==> src/rtl/cdb_arbiter_pkg.sv <==
// Shared types and sizes for the common data bus arbiter.
//   nzcv_t      : condition flags carried with a result
//   cdb_entry_t : one queued/broadcast FU completion
package cdb_arbiter_pkg;

   localparam int unsigned ROB_IDX_SIZE = 6;
   localparam int unsigned GPR_SIZE     = 64;
   localparam int unsigned CDB_NUM_SRC  = 4;

   typedef struct packed {
      logic n;
      logic z;
      logic c;
      logic v;
   } nzcv_t;

   typedef struct packed {
      logic [ROB_IDX_SIZE-1:0] rob_idx;
      logic [GPR_SIZE-1:0]     value;
      logic                    set_nzcv;
      nzcv_t                   nzcv;
      logic                    is_mispred;
   } cdb_entry_t;

endpackage

==> src/rtl/cdb_src_fifo.sv <==
// Per-FU completion queue (power-of-2 depth, simultaneous push/pop allowed).
//   in_clk/in_rst : clock, async active-high reset
//   flush         : empties the queue; same-cycle push/pop ignored
//   push/din      : enqueue request and payload (ignored when full)
//   pop           : dequeue request (ignored when empty)
//   full/empty    : occupancy flags from registered count
//   head          : oldest entry
module cdb_src_fifo
   import cdb_arbiter_pkg::*;
#(
   parameter int unsigned QDEPTH = 2
) (
   input  logic       in_clk,
   input  logic       in_rst,
   input  logic       flush,
   input  logic       push,
   input  cdb_entry_t din,
   input  logic       pop,
   output logic       full,
   output logic       empty,
   output cdb_entry_t head
);

   localparam int unsigned PTR_W = $clog2(QDEPTH);
   localparam int unsigned CNT_W = PTR_W + 1;

   cdb_entry_t       mem [QDEPTH];
   logic [PTR_W-1:0] wr_ptr;
   logic [PTR_W-1:0] rd_ptr;
   logic [CNT_W-1:0] count;
   logic             do_push;
   logic             do_pop;

   assign full    = (count == CNT_W'(QDEPTH));
   assign empty   = (count == '0);
   assign head    = mem[rd_ptr];
   assign do_push = push && !full && !flush;
   assign do_pop  = pop && !empty && !flush;

   // Storage, pointers and occupancy; pointers wrap naturally at QDEPTH.
   always_ff @(posedge in_clk or posedge in_rst) begin
      if (in_rst) begin
         wr_ptr <= '0;
         rd_ptr <= '0;
         count  <= '0;
         for (int unsigned i = 0; i < QDEPTH; i++) begin
            mem[i] <= '0;
         end
      end else if (flush) begin
         wr_ptr <= '0;
         rd_ptr <= '0;
         count  <= '0;
      end else begin
         if (do_push) begin
            mem[wr_ptr] <= din;
            wr_ptr      <= wr_ptr + PTR_W'(1);
         end
         if (do_pop) begin
            rd_ptr <= rd_ptr + PTR_W'(1);
         end
         if (do_push && !do_pop) begin
            count <= count + CNT_W'(1);
         end else if (do_pop && !do_push) begin
            count <= count - CNT_W'(1);
         end
      end
   end

endmodule

==> src/rtl/cdb_arbiter.sv <==
// Common data bus arbiter: per-FU completion queues feeding a round-robin
// picker and a registered single-port ROB broadcast stage (valid/ready).
//   in_clk, in_rst        : clock, async active-high reset
//   in_flush              : drops all queued and staged results
//   in_fu_*               : per-FU completion (flattened NUM_SRC lanes)
//   out_fu_ready          : per-FU queue not full
//   in_rob_ready          : ROB accepts the staged broadcast
//   out_rob_*             : staged broadcast payload and valid
//   out_src_id            : FU that produced the staged result
module cdb_arbiter
   import cdb_arbiter_pkg::*;
#(
   parameter int unsigned NUM_SRC = CDB_NUM_SRC,
   parameter int unsigned QDEPTH  = 2,
   localparam int unsigned SRC_W  = (NUM_SRC > 1) ? $clog2(NUM_SRC) : 1
) (
   input  logic                            in_clk,
   input  logic                            in_rst,
   input  logic                            in_flush,
   input  logic [NUM_SRC-1:0]              in_fu_done,
   input  logic [NUM_SRC*ROB_IDX_SIZE-1:0] in_fu_dst_rob_index,
   input  logic [NUM_SRC*GPR_SIZE-1:0]     in_fu_value,
   input  logic [NUM_SRC-1:0]              in_fu_set_nzcv,
   input  logic [NUM_SRC*4-1:0]            in_fu_nzcv,
   input  logic [NUM_SRC-1:0]              in_fu_is_mispred,
   output logic [NUM_SRC-1:0]              out_fu_ready,
   input  logic                            in_rob_ready,
   output logic                            out_rob_done,
   output logic [ROB_IDX_SIZE-1:0]         out_rob_dst_rob_index,
   output logic [GPR_SIZE-1:0]             out_rob_value,
   output logic                            out_rob_set_nzcv,
   output logic [3:0]                      out_rob_nzcv,
   output logic                            out_rob_is_mispred,
   output logic [SRC_W-1:0]                out_src_id
);

   cdb_entry_t         fu_entry [NUM_SRC];
   cdb_entry_t         head     [NUM_SRC];
   cdb_entry_t         grant_entry;
   logic [NUM_SRC-1:0] full;
   logic [NUM_SRC-1:0] empty;
   logic [NUM_SRC-1:0] push;
   logic [NUM_SRC-1:0] pop;
   logic [SRC_W-1:0]   rr_ptr;
   logic [SRC_W-1:0]   winner;
   logic [SRC_W-1:0]   rr_next;
   logic               grant_valid;
   logic               load;

   assign out_fu_ready = ~full;
   assign load         = !out_rob_done || in_rob_ready;

   // Per-source payload unpacking and queue instances.
   for (genvar g = 0; g < NUM_SRC; g++) begin : g_src
      assign fu_entry[g] = '{
         rob_idx:    in_fu_dst_rob_index[g*ROB_IDX_SIZE +: ROB_IDX_SIZE],
         value:      in_fu_value[g*GPR_SIZE +: GPR_SIZE],
         set_nzcv:   in_fu_set_nzcv[g],
         nzcv:       nzcv_t'(in_fu_nzcv[g*4 +: 4]),
         is_mispred: in_fu_is_mispred[g]
      };
      assign push[g] = in_fu_done[g] && !full[g] && !in_flush;
      assign pop[g]  = load && grant_valid && !in_flush && (winner == SRC_W'(g));

      cdb_src_fifo #(.QDEPTH(QDEPTH)) u_fifo (
         .in_clk (in_clk),
         .in_rst (in_rst),
         .flush  (in_flush),
         .push   (push[g]),
         .din    (fu_entry[g]),
         .pop    (pop[g]),
         .full   (full[g]),
         .empty  (empty[g]),
         .head   (head[g])
      );
   end

   // Round-robin pick: first non-empty queue at or after rr_ptr, with wrap.
   always_comb begin
      int unsigned cand;
      grant_valid = 1'b0;
      winner      = '0;
      cand        = 0;
      for (int unsigned k = 0; k < NUM_SRC; k++) begin
         cand = (32'(rr_ptr) + k) % NUM_SRC;
         if (!grant_valid && !empty[SRC_W'(cand)]) begin
            grant_valid = 1'b1;
            winner      = SRC_W'(cand);
         end
      end
      grant_entry = head[winner];
      rr_next     = (winner == SRC_W'(NUM_SRC - 1)) ? '0 : winner + SRC_W'(1);
   end

   // Broadcast stage; payload only changes on a grant so it holds under stall.
   always_ff @(posedge in_clk or posedge in_rst) begin
      if (in_rst) begin
         out_rob_done          <= 1'b0;
         out_rob_dst_rob_index <= '0;
         out_rob_value         <= '0;
         out_rob_set_nzcv      <= 1'b0;
         out_rob_nzcv          <= '0;
         out_rob_is_mispred    <= 1'b0;
         out_src_id            <= '0;
         rr_ptr                <= '0;
      end else if (in_flush) begin
         out_rob_done <= 1'b0;
         rr_ptr       <= '0;
      end else if (load) begin
         if (grant_valid) begin
            out_rob_done          <= 1'b1;
            out_rob_dst_rob_index <= grant_entry.rob_idx;
            out_rob_value         <= grant_entry.value;
            out_rob_set_nzcv      <= grant_entry.set_nzcv;
            out_rob_nzcv          <= grant_entry.nzcv;
            out_rob_is_mispred    <= grant_entry.is_mispred;
            out_src_id            <= winner;
            rr_ptr                <= rr_next;
         end else begin
            out_rob_done <= 1'b0;
         end
      end
   end

endmodule

==> config.mk <==
export PLATFORM = asap7
export DESIGN_NAME = cdb_arbiter
export DESIGN_NICKNAME = d
export VERILOG_FILES = /design/src/rtl/cdb_arbiter_pkg.sv /design/src/rtl/cdb_src_fifo.sv /design/src/rtl/cdb_arbiter.sv
export SDC_FILE = /design/constraint.sdc
export NUM_CORES = 1
export LEC_CHECK = 0
export BUFFER_PORTS_ARGS = -buffer_cell BUFx4_ASAP7_75t_R
export CAP_MARGIN = 10
export CORE_ASPECT_RATIO = 1.5
export CORE_MARGIN = 3
export CORE_UTILIZATION = 45
export CORNER = BC
export CTS_BUF_LIST = BUFx2_ASAP7_75t_R
export CTS_CLUSTER_DIAMETER = 8
export DETAILED_ROUTE_END_ITERATION = 8
export GPL_ROUTABILITY_DRIVEN = 0
export PLACE_DENSITY = 0.74
export SYNTH_ARGS = -nofsm -noshare
export SYNTH_HDL_FRONTEND = slang
export SYNTH_SLANG_ARGS = --single-unit
export TNS_END_PERCENT = 1
==> constraint.sdc <==
# times in ps, capacitances in fF
create_clock -name in_clk -period 2790 [get_ports in_clk]
set_input_delay 279 -clock in_clk [delete_from_list [all_inputs] [get_ports in_clk]]
set_output_delay 279 -clock in_clk [all_outputs]
set_load 2 [all_outputs]
==> out/results.tsv, run 1 <==
stage	metric	value	unit
timing	period_minus_slack	594	ps
setup_path	start_kind	input port	
cts	cts-buffers-inserted	116	
detailed_routing	drc	0	
power_and_ir_drop	vdd_ir_drop_max	1.10	mV
detailed_routing	dr.first_iter.drc_count	756	
layout	regArea	267	µm²
floorplanning	fp.dieH	47.6	µm
timing	max_slew.worst_pin.slew	377	ps
timing	setup_viol	0	
grt	grt-ovfl-total	0	
cts	ctsHoldBuffers	0	
place	placed_cells	4642	
synthesis	seq_area_frac_synth	0.516	
synthesis	synth.distinct_cells	32	
cts	cts_root_buffer	BUFx2	
setup_path	crit_path_end_kind	register	
grt	grt_max_degree	122	
floorplanning	core_area	0.00114	mm²
synthesis	synth-async-reset-ratio	1.00	
timing	drv_slew	82	
layout	final_util	0.524	
synthesis	synth_seq_cells	705	
grt	track_usage	0.101	
layout	final_cells	4830	
floorplanning	rows	153	
job	maxCapViolations	0	
layout	drive_above_1_share	0.391	
power_and_ir_drop	p_leak	296	nW
detailed_routing	avgViaCountPerCell	7.34	
timing	fmax	1680	MHz
detailed_routing	num_vias	35400	
grt	grt_first_pass_wirelength	20.0	mm
cts	cts.sinks	705	
detailed_routing	wire_per_inst	2.86	µm
cts	clk_path_buf_depth	3	
detailed_routing	drt_wl_total	13.8	mm
place	dp_hpwl	9.49	mm
cts	cts-resized-gates	0	
synthesis	postSynthCellCount	3398	
floorplanning	die_x	33.7	µm
run_status	violations	slew limit	
run_status	status	finished, violations left	
synthesis	synth_warnings	1	
timing	relSlewSlack	-0.179	
floorplanning	die_area	0.00160	mm²
cts	cts_max_level	3	
cts	cts_tree	built	
layout	finalNetCount	4693	
synthesis	synth_top_flop_cell	DFFASRHQNx1	
timing	hold_viol_final	0	
grt	grt_pass1_vias	31300	
layout	multi_input_area	220	µm²
power_and_ir_drop	powerDensity	3470	mW/mm²
synthesis	syn_avg_cell_area	0.152	µm²
timing	setup_tns	0	ps
setup_path	cp_max_fo	84	
cts	clk_pin_slew_worst_paths	20	ps
timing	rsz0062_at_grt	false	
floorplanning	start_util	0.454	
detailed_routing	dr.pass1.iters	4	
detailed_routing	ant_nets	0	
cts	cts_setup_buffers	0	
min_path	min_path_type	register to register	
cts	clk_latency	96	ps
setup_path	worstPathArrival	669	ps
synthesis	syn_area	518	µm²
timing	fin_worst_skew	11.4	ps
setup_path	crit_required	2865	ps
place	io_buffers	394	
layout	antennaDiodeCount	0	
layout	fillCellCount	5814	
setup_path	crit_type	input port to register	
timing	post-route-period-util	0.213	
floorplanning	num_io_pins	395	
layout	area_delta_synth_final	15.5	%
worst max-delay path: stages:
cell	delay, ps
BUFx4	16
INVx1	11
AO21x1	25
OR3x4	56
BUFx6f	47
NAND2x1	44
OA21x2	21
cell usage in the layout (no fill, tap or decap), types with 2 or more instances in the layout:
cell / count
NAND2x1: 782
DFFASRHQNx1: 705
TIEHIx1: 705
OA21x2: 684
BUFx4: 394
INVx1: 254
OA211x2: 172
BUFx2: 161
OAI21x1: 148
OR2x2: 146
AO221x1: 73
OA22x2: 72
INVx2: 21
BUFx3: 21
AND2x2: 20
XNOR2x2: 12
AO21x1: 10
OR3x4: 8
NOR2x1: 8
BUFx6f: 8
OR3x1: 7
AND4x1: 6
AND3x1: 6
INVx3: 4
BUFx16f: 4
AOI221x1: 2
NOR2x2: 2
synthesized netlist by cell type, drive strengths merged, types with 12 or more instances:
library cell  instances  share of area
OA21                684           0.13
AND2                 21         0.0037
OAI21               148          0.033
NAND2               782           0.13
XNOR2                12         0.0037
AO221                74          0.021
INV                 257          0.022
OA211               172          0.039
OA22                 72          0.020
BUF                 267          0.039
OR2                 146          0.025
OR3                  15         0.0025
DFFASRHQN           705           0.52
stage by stage:
step	setup WS [ps]	cell area [µm²]	total power (W)	hold WS (ps)
global route	2232	598	0.00215	41.5
finish	2196	598	0.00208	40.1
floorplan	1149	549	0.00171	37.0
global placement	2197	584	0.00185	38.4
detailed placement	2200	584	0.00187	39.5
CTS	2284	597	0.00208	39.5
logic make-up (layout without fill, tap and decap cells):
logic type,Yosys count,in the layout,share of synthesized area
AND/OR/NAND/NOR,989,989,0.168
buffers and inverters,524,869,0.0607
other,1,705,0.0000844
AO/OA/AOI/OAI,1166,1166,0.252
XOR/XNOR,13,13,0.00402
flip-flops,705,705,0.516
area by class of cell:
cell class / instances / area share
multi-input cells: 2168 / 0.367
tie cells: 705 / 0.0515
clock inverters: 23 / 0.00232
well taps: 383 / 0.0187
repair buffers: 428 / 0.0748
clock buffers: 161 / 0.0196
inverters: 257 / 0.0189
flip-flops and latches: 705 / 0.447
path summary, 6_finish.rpt:
check                                              start                  endpoint  slack [ps]  cells after the start
min in group asynchronous                         in_rst   g_src[0].u_fifo.mem[46]         207                      2
worst max register to register  g_src[1].u_fifo.count[0]  out_rob_dst_rob_index[4]        2322                      6
worst min register to register             out_src_id[1]             out_src_id[1]          40                      1
worst min-delay path                       out_src_id[1]             out_src_id[1]          40                      1
worst max-delay path                       in_fu_done[1]  g_src[1].u_fifo.mem[151]        2196                      7
max in group asynchronous                         in_rst    g_src[2].u_fifo.mem[8]        2222                      5
metal layers:
layer	part of all wire	track usage	vias to the layer above	wire, µm
M1	-	-	12600	-
M2	0.32	0.210	20300	4470
M3	0.48	0.204	2177	6690
M4	0.14	0.0479	328	1990
M5	0.049	0.0352	10	674
M6	0	0	0	0
M7	0	0	-	0
power by group:
part | internal, W | total (W) | switching (W)
sequential | 0.000664 | 0.000807 | 0.000143
clock | 0.0000779 | 0.000215 | 0.000137
combinational | 0.000579 | 0.00105 | 0.000475
total | 0.00132 | 0.00208 | 0.000755
state kept, by name, summed over array words and instances (netlist names):
name                   count
out_rob_done               1
out_rob_set_nzcv           1
out_src_id                 2
out_rob_nzcv               4
g_src.u_fifo.mem         608
g_src.u_fifo.count         8
rr_ptr                     2
g_src.u_fifo.wr_ptr        4
out_rob_value             64
g_src.u_fifo.rd_ptr        4
out_rob_dst_rob_index      6
out_rob_is_mispred         1
Note: power is estimated with default switching activity, not from simulation.
==> inputs of run 2 (changes only) <==
--- a/config.mk
+++ b/config.mk
@@ -15,7 +15,7 @@
 export CTS_CLUSTER_DIAMETER = 8
 export DETAILED_ROUTE_END_ITERATION = 8
 export GPL_ROUTABILITY_DRIVEN = 0
-export PLACE_DENSITY = 0.74
+export PLACE_DENSITY = 0.77
 export SYNTH_ARGS = -nofsm -noshare
 export SYNTH_HDL_FRONTEND = slang
 export SYNTH_SLANG_ARGS = --single-unit
==> constraint.sdc (replaced) <==
# times in ps, capacitances in fF
create_clock -name in_clk -period 490 [get_ports in_clk]
set_input_delay 49 -clock in_clk [delete_from_list [all_inputs] [get_ports in_clk]]
set_output_delay 49 -clock in_clk [all_outputs]
set_load 2 [all_outputs]
==> run 2 against run 1 <==
Net effect:
- the flow now finishes without violations
- combinational power increased to 6.5 times the previous value
- utilization rose by 10 points
- sequential power grew to 5.7 times the previous value
- design area is 19% higher
- via count is 25% higher
- clock skew down 1.1 ps
- critical endpoint is now out_rob_value[29]
- largest cell class unchanged
==> out/results.tsv, run 2 (same netlist as run 1, synthesis figures left out) <==
stage	metric	value	unit
timing	hold_viol_final	0	
floorplanning	start_util	0.454	
floorplanning	fp.dieH	47.6	µm
setup_path	cp_top_family	simple AND/OR/NAND/NOR gates	
place	dp_hpwl	10.7	mm
setup_path	crit_type	register to register	
layout	top_register	g_src.u_fifo.mem	
setup_path	critPathSlowestCell	NOR2x2	
setup_path	worstPathArrival	467	ps
run_status	status	complete, no violations	
setup_path	cp_max_fo	39	
layout	reg_top3	g_src.u_fifo.mem: 608 flops, out_rob_value: 64 flops, g_src.u_fifo.count: 8 flops	
grt	grt_first_pass_wirelength	22.9	mm
cts	cts.sinks	705	
grt	grt_max_degree	107	
layout	regArea	267	µm²
setup_path	crit_path_end_kind	register	
layout	final_cells	6400	
place	io_buffers	394	
min_path	min_path_type	input port to register	
cts	cts_max_level	3	
layout	final_cell_mix	BUFx2, NAND2x1, DFFASRHQNx1, TIEHIx1, OA21x2	
power_and_ir_drop	p_leak	368	nW
place	placed_area	587	µm²
setup_path	start_kind	register	
layout	finalNetCount	6245	
grt	grt_pass1_vias	37600	
detailed_routing	m2Wirelength	4.53	mm
floorplanning	num_io_pins	395	
detailed_routing	m4_wirelength	2.58	mm
timing	relSlewSlack	0.177	
cts	cts_root_buffer	BUFx2	
cts	clk_latency	98	ps
timing	fin_hold_ws	12.2	ps
detailed_routing	wl_m3	8.81	mm
layout	drive_above_1_share	0.550	
cts	cts-resized-gates	0	
timing	drv_slew	0	
setup_path	cp_slowest_stage_delay	70	ps
job	maxCapViolations	0	
timing	rsz0062_at_grt	false	
setup_path	cpMostUsedCell	AO221x1	
layout	antennaDiodeCount	0	
layout	final_util	0.624	
timing	period_minus_slack	387	ps
detailed_routing	dr.first_iter.drc_count	935	
layout	fillCellCount	5400	
timing	setup_tns	0	ps
detailed_routing	dr.pass1.iters	6	
setup_path	crit_path_cell_trace	NAND2x1 > AO221x1 > NOR3x2 > NOR2x2 > BUFx6f > AO221x1 > OA22x2	
timing	post-route-period-util	0.790	
detailed_routing	ant_nets	0	
cts	cts_tree	built	
floorplanning	core_area	0.00114	mm²
cts	cts-buffers-inserted	114	
grt	grt-ovfl-total	0	
cts	clk_path_buf_depth	3	
layout	largest_reg_flops	608	
place	placed_cells	4666	
floorplanning	die_x	33.7	µm
detailed_routing	num_vias	44300	
grt	track_usage	0.115	
timing	max_slew.worst_pin.slew	263	ps
layout	multi_input_area	220	µm²
setup_path	path_buf_inv	1	
cts	clk_pin_slew_worst_paths	21	ps
timing	fin_worst_skew	10.3	ps
detailed_routing	avgViaCountPerCell	6.93	
timing	setup_viol	0	
timing	fmax	2580	MHz
detailed_routing	drt_wl_total	16.7	mm
layout	area_delta_synth_final	37.6	%
detailed_routing	wire_per_inst	2.62	µm
floorplanning	die_area	0.00160	mm²
power_and_ir_drop	powerDensity	17900	mW/mm²
layout	finalInstanceArea	713	µm²
power_and_ir_drop	vdd_ir_drop_max	7.91	mV
detailed_routing	drc	0	
floorplanning	rows	153	
setup_path	crit_required	570	ps
layout	layout_commonest_cell	BUFx2	
==> run 2: cell count changes in the layout (fill, tap and decap cells not counted) <==
cell / before / now
BUFx3: 21 / 35
BUFx2: 161 / 1704
BUFx16f: 4 / 1
INVx2: 21 / 27
BUFx12f: 1 / 0
BUFx6f: 8 / 18
INVx13: 0 / 1
==> run 2: layout make-up <==
class,count,area share
tie cells,705,0.0433
clock buffers,170,0.0174
repair buffers,1982,0.222
well taps,383,0.0157
clock inverters,30,0.00254
inverters,257,0.0161
flip-flops and latches,705,0.375
multi-input cells,2168,0.308
==> run 2: layer usage <==
layer,global-route usage,vias up,share of wire
M1,-,15700,-
M3,0.248,3780,0.53
M2,0.224,24400,0.27
M6,0,0,0.00084
M5,0.0401,10,0.048
M7,0,-,0
M4,0.0465,428,0.15
==> run 2: path summary, 6_finish.rpt <==
kind                                               start                        to  slack, ps  cells past startpoint
worst max-delay path            g_src[1].u_fifo.count[0]         out_rob_value[29]        103                      7
worst min-delay path                    in_fu_value[190]   g_src[2].u_fifo.mem[68]         12                      5
worst max register to register  g_src[1].u_fifo.count[0]         out_rob_value[29]        103                      7
worst min register to register             out_src_id[1]             out_src_id[1]         40                      1
max in group asynchronous                         in_rst         out_rob_value[44]        334                      6
min in group asynchronous                         in_rst  g_src[0].u_fifo.mem[106]         14                      5
==> run 2: worst min-delay path: stages <==
cell	delay (ps)
BUFx2	11
BUFx2	14
BUFx4	18
BUFx2	14
OA21x2	16
==> run 2: what timing repair did <==
| action | CTS | global route |
|---|---|---|
| hold buffers | 974 | 560 |
| setup buffers | 0 | 0 |
| endpoints found under the hold margin | 700 | 273 |
==> run 2: power breakdown <==
group	switching [W]	leakage [nW]	total [W]	internal (W)
clock	0.000821	8.44	0.00129	0.000472
sequential	0.000822	86.8	0.00460	0.00378
combinational	0.00306	273	0.00685	0.00379
==> run 2: through the flow <==
step	total power (W)	setup WS (ps)
after CTS	0.0123	124
after detailed placement	0.0106	132
after global placement	0.0106	134
final	0.0127	103
after floorplan	0.00956	103
after global routing	0.0131	97.3
==> inputs of run 3 (changes only) <==
==> constraint.sdc (replaced) <==
# times in ps, capacitances in fF
create_clock -name in_clk -period 340 [get_ports in_clk]
set_input_delay 34 -clock in_clk [delete_from_list [all_inputs] [get_ports in_clk]]
set_output_delay 34 -clock in_clk [all_outputs]
set_load 2 [all_outputs]
==> run 3 against run 2 <==
Net effect:
- via count rose by 7.0%
- wire length grew 10%
- largest cell class unchanged
- global-route usage up 0.78 points
- clock skew grew 4.2 ps
- register-to-register slack worse by 74 ps
==> out/results.tsv, run 3 (same netlist as run 1, synthesis figures left out) <==
stage	metric	value	unit
floorplanning	start_util	0.454	
cts	cts_setup_buffers	0	
cts	clk_pin_slew_worst_paths	25	ps
power_and_ir_drop	vdd_ir_drop_max	16.5	mV
setup_path	crit_required	431	ps
place	dp_hpwl	11.4	mm
min_path	hold_path_end	g_src[3].u_fifo.mem[83]	
detailed_routing	dr.first_iter.drc_count	1071	
setup_path	reg2regPathDepth	7	
setup_path	rr_startpoint	g_src[2].u_fifo.count[0]	
cts	cts-buffers-inserted	114	
grt	track_usage	0.122	
job	maxCapViolations	0	
detailed_routing	drt_wl_total	18.4	mm
detailed_routing	drc	0	
cts	cts-resized-gates	0	
cts	cts_tree	built	
cts	cts.sinks	705	
timing	post-route-period-util	0.914	
floorplanning	fp.dieH	47.6	µm
timing	rsz0062_at_grt	false	
setup_path	timing.rr.end	out_rob_value[38]	
grt	grt_first_pass_wirelength	24.1	mm
layout	reg_top3	g_src.u_fifo.mem: 608 flops, out_rob_value: 64 flops, g_src.u_fifo.count: 8 flops	
floorplanning	die_area	0.00160	mm²
power_and_ir_drop	powerDensity	25200	mW/mm²
cts	cts_root_buffer	BUFx2	
cts	clk_latency	102	ps
layout	layout_commonest_cell	BUFx2	
layout	final_cell_mix	BUFx2, NAND2x1, DFFASRHQNx1, TIEHIx1, OA21x2	
min_path	hp-start	in_fu_value[193]	
cts	ctsHoldBuffers	978	
setup_path	crit_type	register to register	
layout	final_util	0.650	
place	io_buffers	394	
layout	largest_reg_flops	608	
timing	setup_slack	29.2	ps
timing	drv_slew	0	
timing	period_minus_slack	311	ps
setup_path	worstPathArrival	401	ps
detailed_routing	dr.pass1.iters	5	
layout	top_register	g_src.u_fifo.mem	
floorplanning	num_io_pins	395	
setup_path	cp_max_fo	72	
layout	finalNetCount	6632	
grt	grt-ovfl-total	0	
timing	hold_viol_final	0	
cts	clk_path_buf_depth	3	
grt	grt_max_degree	150	
timing	relSlewSlack	0.369	
timing	setup_tns	0	ps
timing	fmax	3220	MHz
timing	fin_worst_skew	14.5	ps
timing	max_slew.worst_pin.slew	202	ps
layout	drive_above_1_share	0.577	
floorplanning	rows	153	
floorplanning	die_x	33.7	µm
timing	setup_viol	0	
detailed_routing	num_vias	47400	
detailed_routing	wire_per_inst	2.72	µm
min_path	min_path_type	input port to register	
detailed_routing	avgViaCountPerCell	6.99	
floorplanning	core_area	0.00114	mm²
cts	cts_max_level	3	
min_path	hold_depth	7	
layout	fillCellCount	5041	
detailed_routing	ant_nets	0	
place	dp_slack	56.2	ps
grt	grt_pass1_vias	38400	
layout	antennaDiodeCount	0	
setup_path	start_kind	register	
setup_path	crit_path_end_kind	register	
run_status	status	complete, no violations	
setup_path	r2r_slack	29	ps
power_and_ir_drop	p_leak	390	nW
layout	area_delta_synth_final	43.4	%
[run 3: final cells by class]
| cell class | instances | area, µm² | area share |
|---|---|---|---|
| sequential | 705 | 267 | 0.360 |
| clock buffer | 166 | 12.1 | 0.0163 |
| clock inverter | 27 | 1.71 | 0.00230 |
| inverter | 257 | 11.7 | 0.0157 |
| tap | 383 | 11.2 | 0.0150 |
| timing repair buffer | 2369 | 188 | 0.253 |
| tie | 705 | 30.8 | 0.0415 |
| multi-input combinational | 2168 | 220 | 0.296 |
[run 3: worst max path at each step]
stage | start | endpoint | slack, ps | cells after the start
after floorplan | in_rst | g_src[0].u_fifo.count[0] | 37 | 1
after global placement | g_src[1].u_fifo.count[0] | out_rob_value[38] | 58 | 7
after detailed placement | g_src[1].u_fifo.count[0] | out_rob_value[38] | 56 | 7
after CTS | g_src[1].u_fifo.count[0] | out_rob_value[37] | 49 | 5
after global routing | g_src[1].u_fifo.count[0] | out_rob_value[31] | 24 | 7
final | g_src[2].u_fifo.count[0] | out_rob_value[38] | 29 | 7
[run 3: per-layer routing]
metal | vias up | routed length, µm | GRT usage
M6 | 4 | 13 | 0
M5 | 24 | 1250 | 0.0597
M2 | 25600 | 4710 | 0.225
M3 | 4661 | 9620 | 0.261
M7 | - | 13 | 0
M1 | 16500 | - | -
M4 | 640 | 2820 | 0.0542
[run 3: stage by stage]
| stage | total power, W | cells | instance area (µm²) | hold slack [ps] |
|---|---|---|---|---|
| floorplan | 0.0138 | 4102 | 549 | 37.0 |
| global placement | 0.0154 | 4693 | 591 | 38.6 |
| detailed placement | 0.0155 | 4693 | 591 | 38.9 |
| CTS | 0.0179 | 5864 | 676 | -54.8 |
| global route | 0.0192 | 6780 | 743 | -1.63 |
| finish | 0.0187 | 6780 | 743 | 11.8 |
[run 3: power by group]
group          total, W  leakage (nW)  switching [W]  internal (W)
Combinational    0.0102           295        0.00466       0.00557
Sequential      0.00665          86.8        0.00121       0.00544
Clock           0.00186          8.25        0.00120      0.000667
[run 3: critical path, stage by stage, from the launching register on]
cell	delay [ps]
DFFASRHQNx1	60
NAND2x1	23
AOI221x1	22
OA21x2	44
BUFx6f	37
OA211x2	49
OA21x2	20
OA22x2	20
